### config.mk
export PLATFORM = asap7
export DESIGN_NAME = output_readback_manager
export DESIGN_NICKNAME = d
export VERILOG_FILES = /design/src/rtl/output_readback_manager_pkg.sv /design/src/rtl/output_readback_manager_timeout.sv /design/src/rtl/output_readback_manager.sv
export SDC_FILE = /design/constraint.sdc
export NUM_CORES = 1
export LEC_CHECK = 0
export BUFFER_PORTS_ARGS = -buffer_cell BUFx2_ASAP7_75t_R
export CORE_MARGIN = 1
export CORE_UTILIZATION = 57
export CORNER = TC
export CTS_CLUSTER_DIAMETER = 8
export CTS_CLUSTER_SIZE = 24
export DETAILED_ROUTE_END_ITERATION = 6
export PLACE_DENSITY = 0.89
export RECOVER_POWER = 50
export SLEW_MARGIN = 15
export SYNTH_ARGS = -nofsm -noshare
export SYNTH_HDL_FRONTEND = slang
export SYNTH_HIERARCHICAL = 1
export SYNTH_MINIMUM_KEEP_SIZE = 0
export SYNTH_SLANG_ARGS = --single-unit
### constraint.sdc
# times in ps, capacitances in fF
create_clock -name aclk -period 490 [get_ports aclk]
set_input_delay 24.5 -clock aclk [delete_from_list [all_inputs] [get_ports aclk]]
set_output_delay 24.5 -clock aclk [all_outputs]
set_load 1 [all_outputs]
### src/rtl/output_readback_manager_pkg.sv
// Shared definitions for the output read-back sequencer: FSM encoding,
// header field layout, instruction codes and parameter defaults.
package output_readback_manager_pkg;

    localparam logic [2:0] ST_IDLE = 3'd0;
    localparam logic [2:0] ST_LOAD = 3'd1;
    localparam logic [2:0] ST_SEND = 3'd2;
    localparam logic [2:0] ST_WAIT = 3'd3;
    localparam logic [2:0] ST_FIN  = 3'd4;

    localparam logic [15:0] MAGIC_DEFAULT     = 16'hC0DE;
    localparam logic [7:0]  INSTR_READ_CODE   = 8'h02;
    localparam logic [15:0] MAX_CHUNK_DEFAULT = 16'd256;
    localparam logic [19:0] TIMEOUT_DEFAULT   = 20'hFFFFF;

    localparam int W2_BRAM_START_LSB = 13;
    localparam int W2_BRAM_END_LSB   = 10;
    localparam int W2_NOTIFY_BIT     = 9;
    localparam int W5_SEQ_LSB        = 8;

    function automatic logic [15:0] pack_w2(input logic [2:0] bram_start,
                                            input logic [2:0] bram_end,
                                            input logic       notify);
        logic [15:0] w;
        w = '0;
        w[W2_BRAM_START_LSB +: 3] = bram_start;
        w[W2_BRAM_END_LSB +: 3]   = bram_end;
        w[W2_NOTIFY_BIT]          = notify;
        return w;
    endfunction

    function automatic logic [15:0] pack_w5(input logic [7:0] seq,
                                            input logic [7:0] remaining_lo);
        logic [15:0] w;
        w = '0;
        w[W5_SEQ_LSB +: 8] = seq;
        w[7:0]             = remaining_lo;
        return w;
    endfunction

endpackage

### src/rtl/output_readback_manager_timeout.sv
// Watchdog for the read_done handshake: cleared on load, counts while enabled,
// flags expiry after TIMEOUT enabled cycles.
module output_readback_manager_timeout
    import output_readback_manager_pkg::*;
#(
    parameter logic [19:0] TIMEOUT = TIMEOUT_DEFAULT
) (
    input  logic aclk,
    input  logic areset,
    input  logic load,
    input  logic enable,
    output logic expire
);
    logic [19:0] count;

    assign expire = enable && (count == TIMEOUT - 20'd1);

    always_ff @(posedge aclk) begin
        if (areset || load) begin
            count <= '0;
        end else if (enable && !expire) begin
            count <= count + 20'd1;
        end
    end

endmodule

### src/rtl/output_readback_manager.sv
// Splits a layer's output region into chunks and hands one read header per
// chunk to the stream wrapper, advancing on read_done or giving up on timeout.
module output_readback_manager
    import output_readback_manager_pkg::*;
#(
    parameter logic [15:0] MAGIC      = MAGIC_DEFAULT,
    parameter logic [7:0]  INSTR_READ = INSTR_READ_CODE,
    parameter logic [15:0] MAX_CHUNK  = MAX_CHUNK_DEFAULT,
    parameter logic [19:0] TIMEOUT    = TIMEOUT_DEFAULT
) (
    input  logic        aclk,
    input  logic        areset,
    input  logic        start,
    input  logic        notify_mode,
    input  logic [7:0]  layer_id,
    input  logic [2:0]  cfg_bram_start,
    input  logic [2:0]  cfg_bram_end,
    input  logic [15:0] cfg_addr_count,
    input  logic        read_done,
    output logic [15:0] header_word_0,
    output logic [15:0] header_word_1,
    output logic [15:0] header_word_2,
    output logic [15:0] header_word_3,
    output logic [15:0] header_word_4,
    output logic [15:0] header_word_5,
    output logic        send_header,
    output logic        notification_only,
    output logic [2:0]  out_mgr_rd_bram_start,
    output logic [2:0]  out_mgr_rd_bram_end,
    output logic [15:0] out_mgr_rd_addr_count,
    output logic        busy,
    output logic        layer_done,
    output logic        error_timeout
);
    logic [2:0]  state;
    logic [15:0] remaining;
    logic [15:0] addr_base;
    logic [15:0] chunk;
    logic [7:0]  seq;
    logic [7:0]  layer_id_r;
    logic [2:0]  bram_start_r;
    logic [2:0]  bram_end_r;
    logic        notify_r;
    logic [15:0] next_chunk;
    logic [7:0]  remaining_after_lo;
    logic        timer_expire;

    // NOTE: defaults assigned first so no path leaves a comb output unassigned (no latch).
    always_comb begin
        next_chunk = '0;
        if (!notify_r) begin
            next_chunk = (remaining > MAX_CHUNK) ? MAX_CHUNK : remaining;
        end
        remaining_after_lo = remaining[7:0] - next_chunk[7:0];
    end

    assign busy       = (state != ST_IDLE) && (state != ST_FIN);
    assign layer_done = (state == ST_FIN);

    output_readback_manager_timeout #(
        .TIMEOUT (TIMEOUT)
    ) u_timeout (
        .aclk   (aclk),
        .areset (areset),
        .load   (state == ST_SEND),
        .enable (state == ST_WAIT),
        .expire (timer_expire)
    );

    // NOTE: state uses <= so every register updates from pre-edge values.
    always_ff @(posedge aclk) begin
        // NOTE: everything here is plain flops, header words included, so all take reset.
        if (areset) begin
            state                 <= ST_IDLE;
            remaining             <= '0;
            addr_base             <= '0;
            chunk                 <= '0;
            seq                   <= '0;
            layer_id_r            <= '0;
            bram_start_r          <= '0;
            bram_end_r            <= '0;
            notify_r              <= 1'b0;
            header_word_0         <= '0;
            header_word_1         <= '0;
            header_word_2         <= '0;
            header_word_3         <= '0;
            header_word_4         <= '0;
            header_word_5         <= '0;
            send_header           <= 1'b0;
            notification_only     <= 1'b0;
            out_mgr_rd_bram_start <= '0;
            out_mgr_rd_bram_end   <= '0;
            out_mgr_rd_addr_count <= '0;
            error_timeout         <= 1'b0;
        end else begin
            case (state)
                ST_IDLE: begin
                    if (start) begin
                        layer_id_r    <= layer_id;
                        bram_start_r  <= cfg_bram_start;
                        bram_end_r    <= cfg_bram_end;
                        notify_r      <= notify_mode;
                        remaining     <= cfg_addr_count;
                        addr_base     <= '0;
                        seq           <= '0;
                        error_timeout <= 1'b0;
                        state         <= ST_LOAD;
                    end
                end
                ST_LOAD: begin
                    if (remaining == '0 && !notify_r) begin
                        state <= ST_FIN;
                    end else begin
                        chunk                 <= next_chunk;
                        header_word_0         <= MAGIC;
                        header_word_1         <= {INSTR_READ, layer_id_r};
                        header_word_2         <= pack_w2(bram_start_r, bram_end_r, notify_r);
                        header_word_3         <= addr_base;
                        header_word_4         <= next_chunk;
                        header_word_5         <= pack_w5(seq, remaining_after_lo);
                        out_mgr_rd_bram_start <= bram_start_r;
                        out_mgr_rd_bram_end   <= bram_end_r;
                        out_mgr_rd_addr_count <= next_chunk;
                        state                 <= ST_SEND;
                    end
                end
                ST_SEND: begin
                    send_header       <= 1'b1;
                    notification_only <= notify_r;
                    state             <= ST_WAIT;
                end
                ST_WAIT: begin
                    // read_done takes priority over a same-cycle timeout.
                    if (read_done) begin
                        send_header       <= 1'b0;
                        notification_only <= 1'b0;
                        remaining         <= remaining - chunk;
                        addr_base         <= addr_base + chunk;
                        seq               <= seq + 8'd1;
                        state             <= (remaining == chunk || notify_r) ? ST_FIN : ST_LOAD;
                    end else if (timer_expire) begin
                        send_header       <= 1'b0;
                        notification_only <= 1'b0;
                        error_timeout     <= 1'b1;
                        state             <= ST_FIN;
                    end
                end
                ST_FIN: begin
                    state <= ST_IDLE;
                end
                default: begin
                    state <= ST_IDLE;
                end
            endcase
        end
    end

endmodule

# Yosys cells after proc, flatten, opt, wreduce, memory -nomap -nowiden
# Index checks and enable logic that the tools add are counted.
[totals] regBits=152 out_inout_bits=123 elab_cells=83
[op_classes] addsub=5 n_lt_le_gt_ge=1 n_eq_ne=12 muxes=25 n_bitwise=1 reduce_logical=19
[ops] operator="$mux 16" n=6
[ops] operator="$pmux 16 s2" n=2
[ops] operator="$add 20x1->20 const B" n=1
[ops] operator="$eq 20x20->1 const B" n=1
[ops] operator="$add 16x16->16" n=1
[ops] operator="$eq 16x16->1" n=1
[ops] operator="$gt 16x9->1 const B" n=1
[ops] operator="$logic_not 16->1" n=1
[ops] operator="$mux 8" n=2
[ops] operator="$pmux 8 s2" n=1
[ops] operator="$sub 16x16->16" n=1
[ops] operator="$mux 3" n=5
[ops] operator="$pmux 3 s4" n=1
[ops] operator="$add 8x1->8 const B" n=1
[ops] operator="$ne 2x2->1 const B" n=4
[ops] operator="$reduce_and 2->1" n=4
[ops] operator="$sub 8x8->8" n=1
[ops] operator="$eq 3x2->1 const B" n=2
[ops] operator="$ne 3x3->1 const B" n=2
[ops] operator="$pmux 1 s2" n=3
[ops] operator="$mux 1" n=5
[ops] operator="$logic_and 1x1->1" n=4
[ops] operator="$reduce_and 4->1" n=1
[ops] operator="$reduce_bool 2->1" n=2
[ops] operator="8 further kinds" n=10

# Logic depth before layout (Yosys ltp)
# Gate-level depths: netlist (run 1).
[logic_depth] ltp_word=5 ltp_mapped=12 depth_no_buf=11

# Cells and area by module
# Netlist (run 1), hierarchy kept.
[modules_own_cells] module="output_readback_manager" n_inst=1 cells_per_inst=775 area_each_um2=96.505
[modules_own_cells] module="output_readback_manager_timeout" n_inst=1 cells_per_inst=112 area_each_um2=14.959

# Worst setup path before layout (run 1)
# No wires, ideal clock.
[synth_path] path_type="register -> register" startpoint="reg state[0]" endpoint="reg state[2]" setup_time_ps=18.3 t_arrival_ps=367.6 t_required_ps=471.7 setup_slack_ps=104.1 path_stages_with_launch=13 n_path_buf=1 period_less_slack_ps=385.9 path_cell_list="DFFHQNx1 > BUFx2 > NOR2x1 > NAND2x1 > INVx1 > INVx2 > OR5x1 > OR3x1 > INVx1 > INVx1 > AO32x1 > OR3x1 > INVx1"
[synth_between] elab_chain_cells=4 word_cells_on_any_way=9
[synth_rtl] item="from (decl)" line_no="output_readback_manager.sv:35" rtl="logic [2:0] state;"
[synth_rtl] item="from (signal assigned)" line_no="output_readback_manager.sv:140" rtl="state <= (remaining == chunk || notify_r) ? ST_FIN : ST_LOAD;"
[synth_rtl] item="$eq 3x2->1" line_no="output_readback_manager.sv:66" rtl=".enable (state == ST_WAIT),"
[synth_rtl] item="$logic_and 1x1->1" line_no="output_readback_manager_timeout.sv:16" rtl="assign expire = enable && (count == TIMEOUT - 20'd1);"
[synth_rtl] item="net timer_expire" line_no="output_readback_manager.sv:46" rtl="logic timer_expire;"
[synth_rtl] item="$ne 3x3->1 (no source line)"
[synth_rtl] item="$reduce_and 2->1 (no source line)"
# The timed path passes the listed nets, and every way through them passes these cells.
# A chain may end at the register's enable or synchronous reset.

# Final worst setup path (run 1)
[layout_path] startpoint="reg remaining[9]" endpoint="reg chunk[0]"
[layout_between] elab_chain_cells=4 word_cells_on_any_way=7
[layout_rtl] item="from (decl)" line_no="output_readback_manager.sv:36" rtl="logic [15:0] remaining;"
[layout_rtl] item="from (signal assigned)" line_no="output_readback_manager.sv:103" rtl="remaining <= cfg_addr_count;"
[layout_rtl] item="from (signal assigned)" line_no="output_readback_manager.sv:137" rtl="remaining <= remaining - chunk;"
[layout_rtl] item="branches (longest 4 deep; another with $gt 16x9->1)"
[layout_rtl] item="to (signal assigned)" line_no="output_readback_manager.sv:114" rtl="chunk <= next_chunk;"
[layout_rtl] item="to (decl)" line_no="output_readback_manager.sv:38" rtl="logic [15:0] chunk;"
# Several ways; the timed one is not identified.

==> run summary, run 1 <==
Main combinational cell family by area after synthesis - simple AND/OR/NAND/NOR gates
WS Path Type - reg2reg
P per Cell Area - 10,300 mW/mm²
Reg2reg start - remaining[9]
Inst Count DP - 1,032
Reg clk slew, reported paths - 16 ps
Sum Neg Setup Slack - 0 ps
Register area - 40.2 µm²
Prevailing post-synth register cell - DFFHQNx1
Design Area, Final - 127 µm²
Worst R2R End - chunk[0]
Slew Limit Headroom - 40.3%
Input/output buffers - 119
Yosys top cell area share - 36.1%
CP max FO - 74
Layout Cells excl Fill - 1,122
Total track usage - 10.3%
Starting density of the core - 58.1%
Post-route ant nets - 0
Total wire length - 2220 µm
Int Pwr - 0.854 mW
Fillers - 918
Hold_sp - cfg_addr_count[9]
Post-CTS Setup Repair Bufs - 0
Area of the multi-input gates - 57.4 µm²
GRT M2 Usage - 24.4%
Static Leak - 116 nW
Cell taking the most area after synthesis - DFFHQNx1
TritonCTS Sinks - 138
CP Capture Type - flop
M3 Resource Use GR - 20.1%
H-tree depth - 4
Cell count of the worst hold path - 4
Share of layout cells above drive strength 1 - 44.5%
RSZ-0062 raised after global routing - false
Post-synthesis simple-gate area fraction - 23.3%
Pre-CTS setup slack - 95.3 ps
Detailed router's first-iteration violation count - 237
Avg Cell Area, Syn - 0.126 µm²
Post-synthesis compound-gate area fraction - 21.9%
Global-route wire length before repair - 3520 µm
Clk buf depth - 2
Final setup violation count - 0
Switching Share - 34.6%
Chip Height - 16.0 µm
Mapped Area - 111 µm²
R2R setup slack - 49 ps
Total power - 1.31 mW
Final worst slack - 48.6 ps
Hold Crit Class - in2reg
Placed Area - 116 µm²
Worst slew pin tran - 191 ps
CTS tree - built
Hold path endpoint - remaining[9]
Worst clock skew - 6.05 ps
Gr ovfl total - 0
VDD IR-drop max - 3530 µV
Worst skew pair latency - 85 ps
CP Launch Type - flop
Clock power frac - 28.0%
N_diodes - 0
Largest cells by area after synthesis - DFFHQNx1 (36%), OA211x2 (7.6%), BUFx2 (6.9%)
Final Util - 66.3%
FMAX - 2.27 GHz
Worst EP arrival - 511 ps
FF+latch count, synth - 138
Pin count of the biggest net entering global routing - 75
DR pass1 iterations - 3
# DRC - 0
Total CTS buffers - 17
MaxCap Viol Count - 0
DP HPWL - 1540 µm
Gpl congestion - 0.549
Status - finished clean
Post-layout minimum cycle time - 441 ps
Synth Instances - 887
CP required - 560 ps
Adder-cell share of the synthesized area - 1.54%
Psw - 0.452 mW
Root cell of the clock tree - BUFx4
Post-synthesis cell type count - 47
Gate power share - 36.0%
Standard-cell rows - 51
Fin nets - 1,044
R2R depth - 7
Sequential element share of the synthesized area - 36.1%
Period utilization - 90.1%
Die area - 255 µm²
Max-slew violations - 0
Post-synth ARST share - 0%
Area grow syn2layout - 14.1%
Hold slack final - 4.52 ps
Vias per cell - 7.26
Core ar. - 192 µm²
XOR/XNOR share of the synthesized area - 4.89%
Vias after detailed routing - 8,142
Vias in the first global route - 7,300
Sequential Power Share - 36.0%
Die Width - 16.0 µm
Num ports - 158
Final hold viol count - 0
GRT Max-Usage Layer - M2
Drt wl/cell - 1.97 µm
Syn. warnings - 33
M4 GRT Util - 2.84%
area by class of cell:
cell class / instances / area share, %
Multi-Input combinational cell: 526 / 45.2
Sequential cell: 138 / 31.6
Inverter: 102 / 3.52
Clock buffer: 20 / 3.43
Tie cell: 38 / 1.31
Timing Repair Buffer: 184 / 10.7
Clock inverter: 12 / 1.94
Tap cell: 102 / 2.34
worst max-delay path by stage:
stage                       startpoint               end  depth (start not counted)
after floorplan               state[0]          state[2]                         12
after global placement    remaining[9]  header_word_1[2]                          7
after detailed placement  remaining[9]  header_word_1[7]                          7
after CTS                 remaining[9]  header_word_1[7]                          7
after global routing      remaining[9]          chunk[0]                          7
final                     remaining[9]          chunk[0]                          7
state kept, by name, indices dropped and copies added, names as in the netlist:
name                   flops
header_word_1              8
chunk                      9
bram_end_r                 3
notify_r                   1
error_timeout              1
remaining                 16
layer_id_r                 8
notification_only          1
header_word_0              1
header_word_5             16
header_word_2              2
send_header                1
out_mgr_rd_bram_end        2
u_timeout/count           20
addr_base                 16
header_word_3             16
state                      3
out_mgr_rd_bram_start      3
seq                        8
bram_start_r               3
per-layer routing:
layer	vias to the layer above	wire [µm]	part of all wire, %
M1	3163	-	-
M4	95	238	11
M7	-	0	0
M2	4314	833	38
M6	0	0	0
M5	0	64	2.9
M3	570	1080	49
power by group through the flow:
stage	sequential, mW	combinational (mW)	clock, mW
2_1_floorplan	0.459	0.417	0
3_3_place_gp	0.480	0.454	0
3_5_place_dp	0.481	0.460	0
4_1_cts	0.469	0.470	0.368
5_1_grt	0.472	0.491	0.379
6_report	0.470	0.470	0.366
worst max-delay path, stage by stage (launching register included):
cell and delay [ps]:
DFFHQNx1 75, AND3x1 54, AND5x2 51, AND4x2 50, NOR2x1 37, BUFx6f 45, NAND2x1 32, OA211x2 30
logic make-up (layout without fill, tap and decap cells):
kind of cell    after synthesis  after routing
simple gates                280            280
flops                       138            138
buf+inv                     222            318
xor+xnor                     34             34
other cells                   1             38
fa+ha+maj                    12             12
compound gates              200            200
repair_timing:
item,CTS,global route
hold endpoints to repair,38,1
gates resized for setup,0,0
hold buffers,57,1
layout by cell type (no fill, tap or decap), types with 14 or more instances in the layout:
cell type and count:
DFFHQNx1 138, NOR2x1 25, OA211x2 73, INVx1 101
BUFx2 179, OR3x1 33, BUFx10 16, AO32x1 18
OR2x2 14, TIELOx1 38, XNOR2x2 21, NAND2x1 81
OAI21x1 17, AND2x2 52, AND3x1 33, AO21x1 17
OA21x2 29
synthesized netlist by cell type (14+ instances only):
cell,count
OR2x2,14
AND3x1,32
OAI21x1,17
NOR2x1,24
INVx1,100
AND2x2,52
AO21x1,17
XNOR2x2,21
BUFx2,106
DFFHQNx1,138
OA21x2,29
OA211x2,73
AO32x1,18
NAND2x1,81
OR3x1,32
Power figures use the tool's default switching activity.
==> inputs of run 2 (changes only) <==
Settings changed: PLACE_DENSITY 0.89 to 0.9, SYNTH_HIERARCHICAL 1 to not set, SYNTH_MINIMUM_KEEP_SIZE 0 to not set.
==> run summary, run 2 <==
Pre-CTS setup slack - 91.6 ps (-3.62 ps)
R2R depth - 10 (+3)
P per Cell Area - 9490 mW/mm² (-7.6%)
Status - finished clean
WS Path Type - reg2reg
Syn. warnings - 1 (-97%)
TritonCTS Sinks - 138 (unchanged)
Area of the multi-input gates - 54.0 µm² (-6.0%)
Max reg flops - 20 (unchanged)
Fin nets - 1,025 (-1.8%)
Mapped Area - 107 µm² (-3.8%)
Input/output buffers - 119 (unchanged)
CP required - 567 ps (+7 ps)
Most frequent cells in the layout - BUFx2 (177), DFFHQNx1 (138), INVx1 (93)
Final Util - 66.6% (+0.34 points)
Total wire length - 2130 µm (-3.9%)
Yosys top cell area share - 37.5% (+1.4 points)
Reg clk slew, reported paths - 15 ps (about the same)
CTS tree - built
Hold_sp - areset
Synth Instances - 866 (-2.4%)
Gr ovfl total - 0 (unchanged)
Worst EP arrival - 482 ps (-30 ps)
Num ports - 158 (unchanged)
Slowest stage cell, crit path - DFFHQNx1
Post-route ant nets - 0 (unchanged)
Post-layout minimum cycle time - 405 ps (-36.4 ps)
Largest cells by area after synthesis - DFFHQNx1 (38%), BUFx2 (8.0%), NAND2x1 (7.0%)
Final setup violation count - 0 (unchanged)
Cell count of the worst hold path - 2 (-2)
Commonest non-fill, non-tap cell in the layout - BUFx2
Top-count cell post-synth - DFFHQNx1
Register area - 40.2 µm² (unchanged)
Die Width - 15.7 µm (-1.7%)
Total track usage - 10.5% (+0.17 points)
Gpl congestion - 0.576 (+4.9%)
Drt wl/cell - 1.94 µm (-2.0%)
Vias after detailed routing - 7,760 (-4.7%)
Die area - 247 µm² (-3.3%)
DR pass1 iterations - 4 (+1)
Prevailing post-synth register cell - DFFHQNx1
N_diodes - 0 (unchanged)
CP Launch Type - flop
R2R setup slack - 85 ps (+36 ps)
Hold Crit Class - in2reg
H-tree depth - 4 (unchanged)
Pin count of the biggest net entering global routing - 48 (-36%)
Slew Limit Headroom - 50.6% (+10 points)
Clk buf depth - 2 (unchanged)
Final hold viol count - 0 (unchanged)
VDD IR-drop max - 3640 µV (+3.1%)
Period utilization - 82.7% (-7.4 points)
Total CTS buffers - 17 (unchanged)
Cell taking the most area after synthesis - DFFHQNx1
Avg Cell Area, Syn - 0.124 µm² (-1.5%)
Worst R2R End - remaining[14]
Sum Neg Setup Slack - 0 ps (unchanged)
Static Leak - 116 nW (-0.14%)
Fillers - 890 (-3.1%)
Sequential element share of the synthesized area - 37.5% (+1.4 points)
Vias per cell - 7.05 (-2.8%)
DP HPWL - 1470 µm (-4.6%)
Global-route wire length before repair - 3380 µm (-3.9%)
CP Capture Type - flop
Reg2reg start - chunk[0]
Post-synth ARST share - 0% (unchanged)
Final worst slack - 85.0 ps (+36.4 ps)
Chip Height - 15.7 µm (-1.7%)
Starting density of the core - 58.1% (about the same)
RSZ-0062 raised after global routing - false
Total power - 1.17 mW (-11%)
Cell mode on critical path - MAJx2
MaxCap Viol Count - 0 (unchanged)
Hold path endpoint - remaining[13]
Worst skew pair latency - 84 ps (about the same)
Share of layout cells above drive strength 1 - 43.6% (-0.91 points)
Hold slack final - 5.42 ps (+0.907 ps)
Core ar. - 184 µm² (-3.9%)
Vias in the first global route - 7,208 (-1.3%)
Commonest cells in the netlist - DFFHQNx1 (138), BUFx2 (118), INVx1 (93)
CP max FO - 7 (-91%)
Max stage delay on crit path - 73 ps (-2 ps)
Root cell of the clock tree - BUFx4
Max-slew violations - 0 (unchanged)
FF+latch count, synth - 138 (unchanged)
Worst clock skew - 5.26 ps (-0.785 ps)
Post-synthesis cell type count - 38 (-19%)
Standard-cell rows - 50 (-2.0%)
Top reg by flops - u_timeout.count
CTS resizes - 0 (unchanged)
FMAX - 2.47 GHz (+9.0%)
Detailed router's first-iteration violation count - 228 (-3.8%)
Worst slew pin tran - 158 ps (-32.8 ps)
Worst-path cell chain - INVx1, AND2x2, FAx1, MAJx2, MAJx2, AOI21x1, MAJx2, AND5x1, XNOR2x2, AO21x1
Area grow syn2layout - 14.6%
# DRC - 0 (unchanged)
==> run 2: cell count changes in the layout (fill, tap and decap cells not counted), moves of 8 or more <==
cell	previous run	this run
OA21x2	29	49
OA211x2	73	58
INVx1	101	93
AND2x2	52	40
OAI21x1	17	5
NOR2x1	25	35
==> run 2: metal layers <==
layer  share of wire, %  track usage (%)  vias up  wire (µm)
M1                    -                -     3038          -
M4                   11             3.83      107        241
M6                    0                0        0          0
M7                    0                0        -          0
M3                   49             21.6      510       1050
M5                  4.1             3.00        0         88
M2                   35             22.6     4105        746
==> run 2: cell families (layout without fill, tap and decap cells) <==
logic type / count (synthesis) / in the layout / share of synthesized area (%)
simple gates: 275 / 275 / 23.0
buf+inv: 214 / 311 / 12.0
xor+xnor: 39 / 39 / 5.85
compound gates: 186 / 186 / 19.8
fa+ha+maj: 13 / 13 / 1.73
flops: 138 / 138 / 37.5
other cells: 1 / 38 / 0.0408
==> run 2: worst max-delay path by stage <==
stage                        start       endpoint  slack (ps)  cells after the start
final                     chunk[0]  remaining[14]          85                     10
after global routing      chunk[0]  remaining[14]          71                     10
after CTS                 chunk[0]  remaining[14]          87                     10
after detailed placement  chunk[0]  remaining[14]          92                     10
after global placement    chunk[0]  remaining[14]          97                     10
after floorplan           chunk[0]  remaining[14]         114                     11
==> run 2: worst max-delay path, delay by kind of cell, from the launching register on <==
family / cells / cell delay, ps
adder cells (fa/ha/maj): 4 / 129
XOR/XNOR: 1 / 37
flip-flops: 1 / 73
AO/OA/AOI/OAI: 2 / 40
buffers and inverters: 1 / 41
AND/OR/NAND/NOR: 2 / 77
==> run 2: area by class of cell <==
cell class | count | share of cell area (%)
flip-flops and latches | 138 | 32.7
inverters | 94 | 3.36
well taps | 100 | 2.37
clock buffers | 22 | 4.03
clock inverters | 9 | 1.02
repair buffers | 186 | 11.2
tie cells | 38 | 1.35
multi-input cells | 513 | 44.0
==> run 2: stage by stage <==
stage,area (µm²),instances
after floorplan,109,903
after global placement,113,1013
after detailed placement,113,1013
after CTS,123,1097
after global routing,123,1100
final,123,1100
==> run 2: repair_timing <==
action,in CTS,in global routing
hold endpoints to repair,31,3
hold buffers,53,3
setup buffers,0,0
setup endpoints to repair,0,0
==> run 2: power by group <==
group / switching [mW] / internal, mW
combinational: 0.186 / 0.174
sequential: 0.0291 / 0.409
clock: 0.144 / 0.224
total: 0.359 / 0.807
==> inputs of run 3 (changes only) <==
Settings changed: ABC_AREA set to 1, CORE_UTILIZATION 57 to 52, PLACE_DENSITY 0.9 to 0.86.
Clock period 490 ps to 370 ps, I/O delays scaled along.
==> run summary, run 3 <==
Most frequent cells in the layout - BUFx2 (220), INVx1 (147), DFFHQNx1 (138)
Post-synth ARST share - 0% (unchanged)
Gpl congestion - 0.573 (-0.40%)
Global-route wire length before repair - 3990 µm (+18%)
CP required - 445 ps (-122 ps)
Drt wl/cell - 1.86 µm (-4.1%)
Post-layout minimum cycle time - 353 ps (-52.0 ps)
CP Capture Type - flop
H-tree depth - 4 (unchanged)
Cell taking the most area after synthesis - DFFHQNx1
Chip Height - 17.4 µm (+10%)
Top-count cell post-synth - INVx1
Share of layout cells above drive strength 1 - 32.7% (-11 points)
Total wire length - 2490 µm (+17%)
Vias after detailed routing - 9,027 (+16%)
Slew Limit Headroom - 58.4% (+7.8 points)
Worst skew pair latency - 85 ps (+2 ps)
Starting density of the core - 53.1% (-5.1 points)
Gr ovfl total - 0 (unchanged)
Largest cells by area after synthesis - DFFHQNx1 (33%), AOI21x1 (12%), NAND2x1 (7.5%)
M4 GRT Util - 2.72% (-1.1 points)
Avg Cell Area, Syn - 0.119 µm² (-4.2%)
Fin nets - 1,251 (+22%)
Static Leak - 126 nW (+9.0%)
Die Width - 17.4 µm (+10%)
Area grow syn2layout - 15.6%
Worst clock skew - 6.04 ps (+0.770 ps)
Num ports - 158 (unchanged)
Top reg by flops - u_timeout.count
CP Launch Type - flop
Total CTS buffers - 17 (unchanged)
DR pass1 iterations - 6 (+2)
Cell mode on critical path - INVx1
CP top delay family - buffers and inverters
Yosys top cell area share - 32.8% (-4.7 points)
Post-CTS Setup Repair Bufs - 0 (unchanged)
Root cell of the clock tree - BUFx4
Commonest cells in the netlist - INVx1 (145), DFFHQNx1 (138), AOI21x1 (123)
DP HPWL - 1800 µm (+23%)
Post-CTS Hold Buffers - 97 (+83%)
RSZ-0062 raised after global routing - false
Die area - 301 µm² (+22%)
Clk buf depth - 2 (unchanged)
Worst slew pin tran - 133 ps (-25.0 ps)
Crit path buf inv count - 4 (+3)
Worst-path cell chain - INVx1, NAND2x1, INVx1, FAx1, INVx1, OAI21x1, INVx1, NOR2x1, NOR3x1, OAI21x1, AOI21x1
P per Cell Area - 15,800 mW/mm² (+66%)
Mapped Area - 123 µm² (+14%)
Standard-cell rows - 56 (+12%)
Slowest stage cell, crit path - DFFHQNx1
MaxCap Viol Count - 0 (unchanged)
Period utilization - 95.4% (+13 points)
# DRC - 0 (unchanged)
CTS tree - built
Final Util - 61.3% (-5.3 points)
Hold Crit Class - in2reg
GRT Max-Usage Layer - M2
GRT M2 Usage - 22.6% (about the same)
Syn. warnings - 1 (unchanged)
Commonest non-fill, non-tap cell in the layout - BUFx2
Max reg flops - 20 (unchanged)
Post-route ant nets - 0 (unchanged)
Vias per cell - 6.74 (-4.4%)
Core ar. - 231 µm² (+25%)
Post-synthesis cell type count - 43 (+13%)
N_diodes - 0 (unchanged)
Prevailing post-synth register cell - DFFHQNx1
Pin count of the biggest net entering global routing - 44 (-8.3%)
Synth Instances - 1,033 (+19%)
Max stage delay on crit path - 65 ps (-7 ps)
Detailed router's first-iteration violation count - 156 (-32%)
Max-slew violations - 0 (unchanged)
Status - finished clean
Sequential element share of the synthesized area - 32.8% (-4.7 points)
Worst EP arrival - 428 ps (-54 ps)
Vias in the first global route - 8,638 (+20%)
WS Path Type - reg2reg
FMAX - 2.83 GHz (+15%)
VDD IR-drop max - 6060 µV (+67%)
Final setup violation count - 0 (unchanged)
CP max FO - 6 (-1)
Input/output buffers - 119 (unchanged)
M3 Resource Use GR - 20.9% (-0.71 points)
Reg clk slew, reported paths - 16 ps (+2 ps)
Sum Neg Setup Slack - 0 ps (unchanged)
Final hold viol count - 0 (unchanged)
Total track usage - 10.0% (-0.45 points)
CTS resizes - 0 (unchanged)
FF+latch count, synth - 138 (unchanged)
TritonCTS Sinks - 138 (unchanged)
-- run 3: stage by stage --
step / cells / power [mW] / cell area [µm²] / hold WS, ps / worst slack, ps
2_1_floorplan: 1070 / 1.59 / 124 / 27.5 / 82.0
3_3_place_gp: 1210 / 1.73 / 129 / 46.3 / 47.8
3_5_place_dp: 1210 / 1.74 / 129 / 46.6 / 45.0
4_1_cts: 1339 / 2.24 / 142 / 1.86 / 29.9
5_1_grt: 1339 / 2.31 / 142 / 3.58 / 10.6
6_report: 1339 / 2.24 / 142 / 4.67 / 16.9
-- run 3: path summary, 6_finish.rpt --
check	slack [ps]	cells after the start	start	endpoint
worst max-delay path	17	11	chunk[0]	remaining[12]
worst min-delay path	5	5	areset	header_word_1[6]
worst max register to register	17	11	chunk[0]	remaining[12]
worst min register to register	49	1	seq[3]	header_word_5[11]
-- run 3: layout make-up --
| cell class | count | area [µm²] |
|---|---|---|
| clock buffer | 21 | 4.20 |
| tap | 112 | 3.27 |
| inverter | 156 | 7.03 |
| clock inverter | 11 | 1.81 |
| multi-input combinational | 632 | 66.4 |
| sequential | 138 | 40.2 |
| timing repair buffer | 231 | 17.1 |
| fill | 1169 | 89.4 |
| tie | 38 | 1.66 |
-- run 3: kinds of logic (layout without fill, tap and decap cells) --
logic type,count (synthesis),count (layout),synth area share (%)
xor gates and xnor gates,21,21,2.76
AOI/OAI and AO/OA,305,305,27.4
buffers and inverters,262,419,12.8
and+or+nand+nor,303,303,23.8
other,1,38,0.0357
DFF,138,138,32.8
adders and majority gates,3,3,0.440
-- run 3: per-layer routing --
layer | up-vias | wire length [µm]
M7 | - | 0
M6 | 0 | 0
M5 | 0 | 66
M4 | 99 | 256
M3 | 582 | 1240
M2 | 4761 | 920
M1 | 3585 | -
-- run 3: where the power goes --
group / switching [mW] / leakage (nW) / internal, mW
Combinational: 0.611 / 87.7 / 0.435
Clock: 0.205 / 7.76 / 0.254
Sequential: 0.0843 / 30.6 / 0.646
Total: 0.901 / 126 / 1.33
-- run 3: worst min-delay path: cells and delay by family --
kind	cells	cell delay (ps)
buffers and inverters	3	60
AOI/OAI and AO/OA	2	24
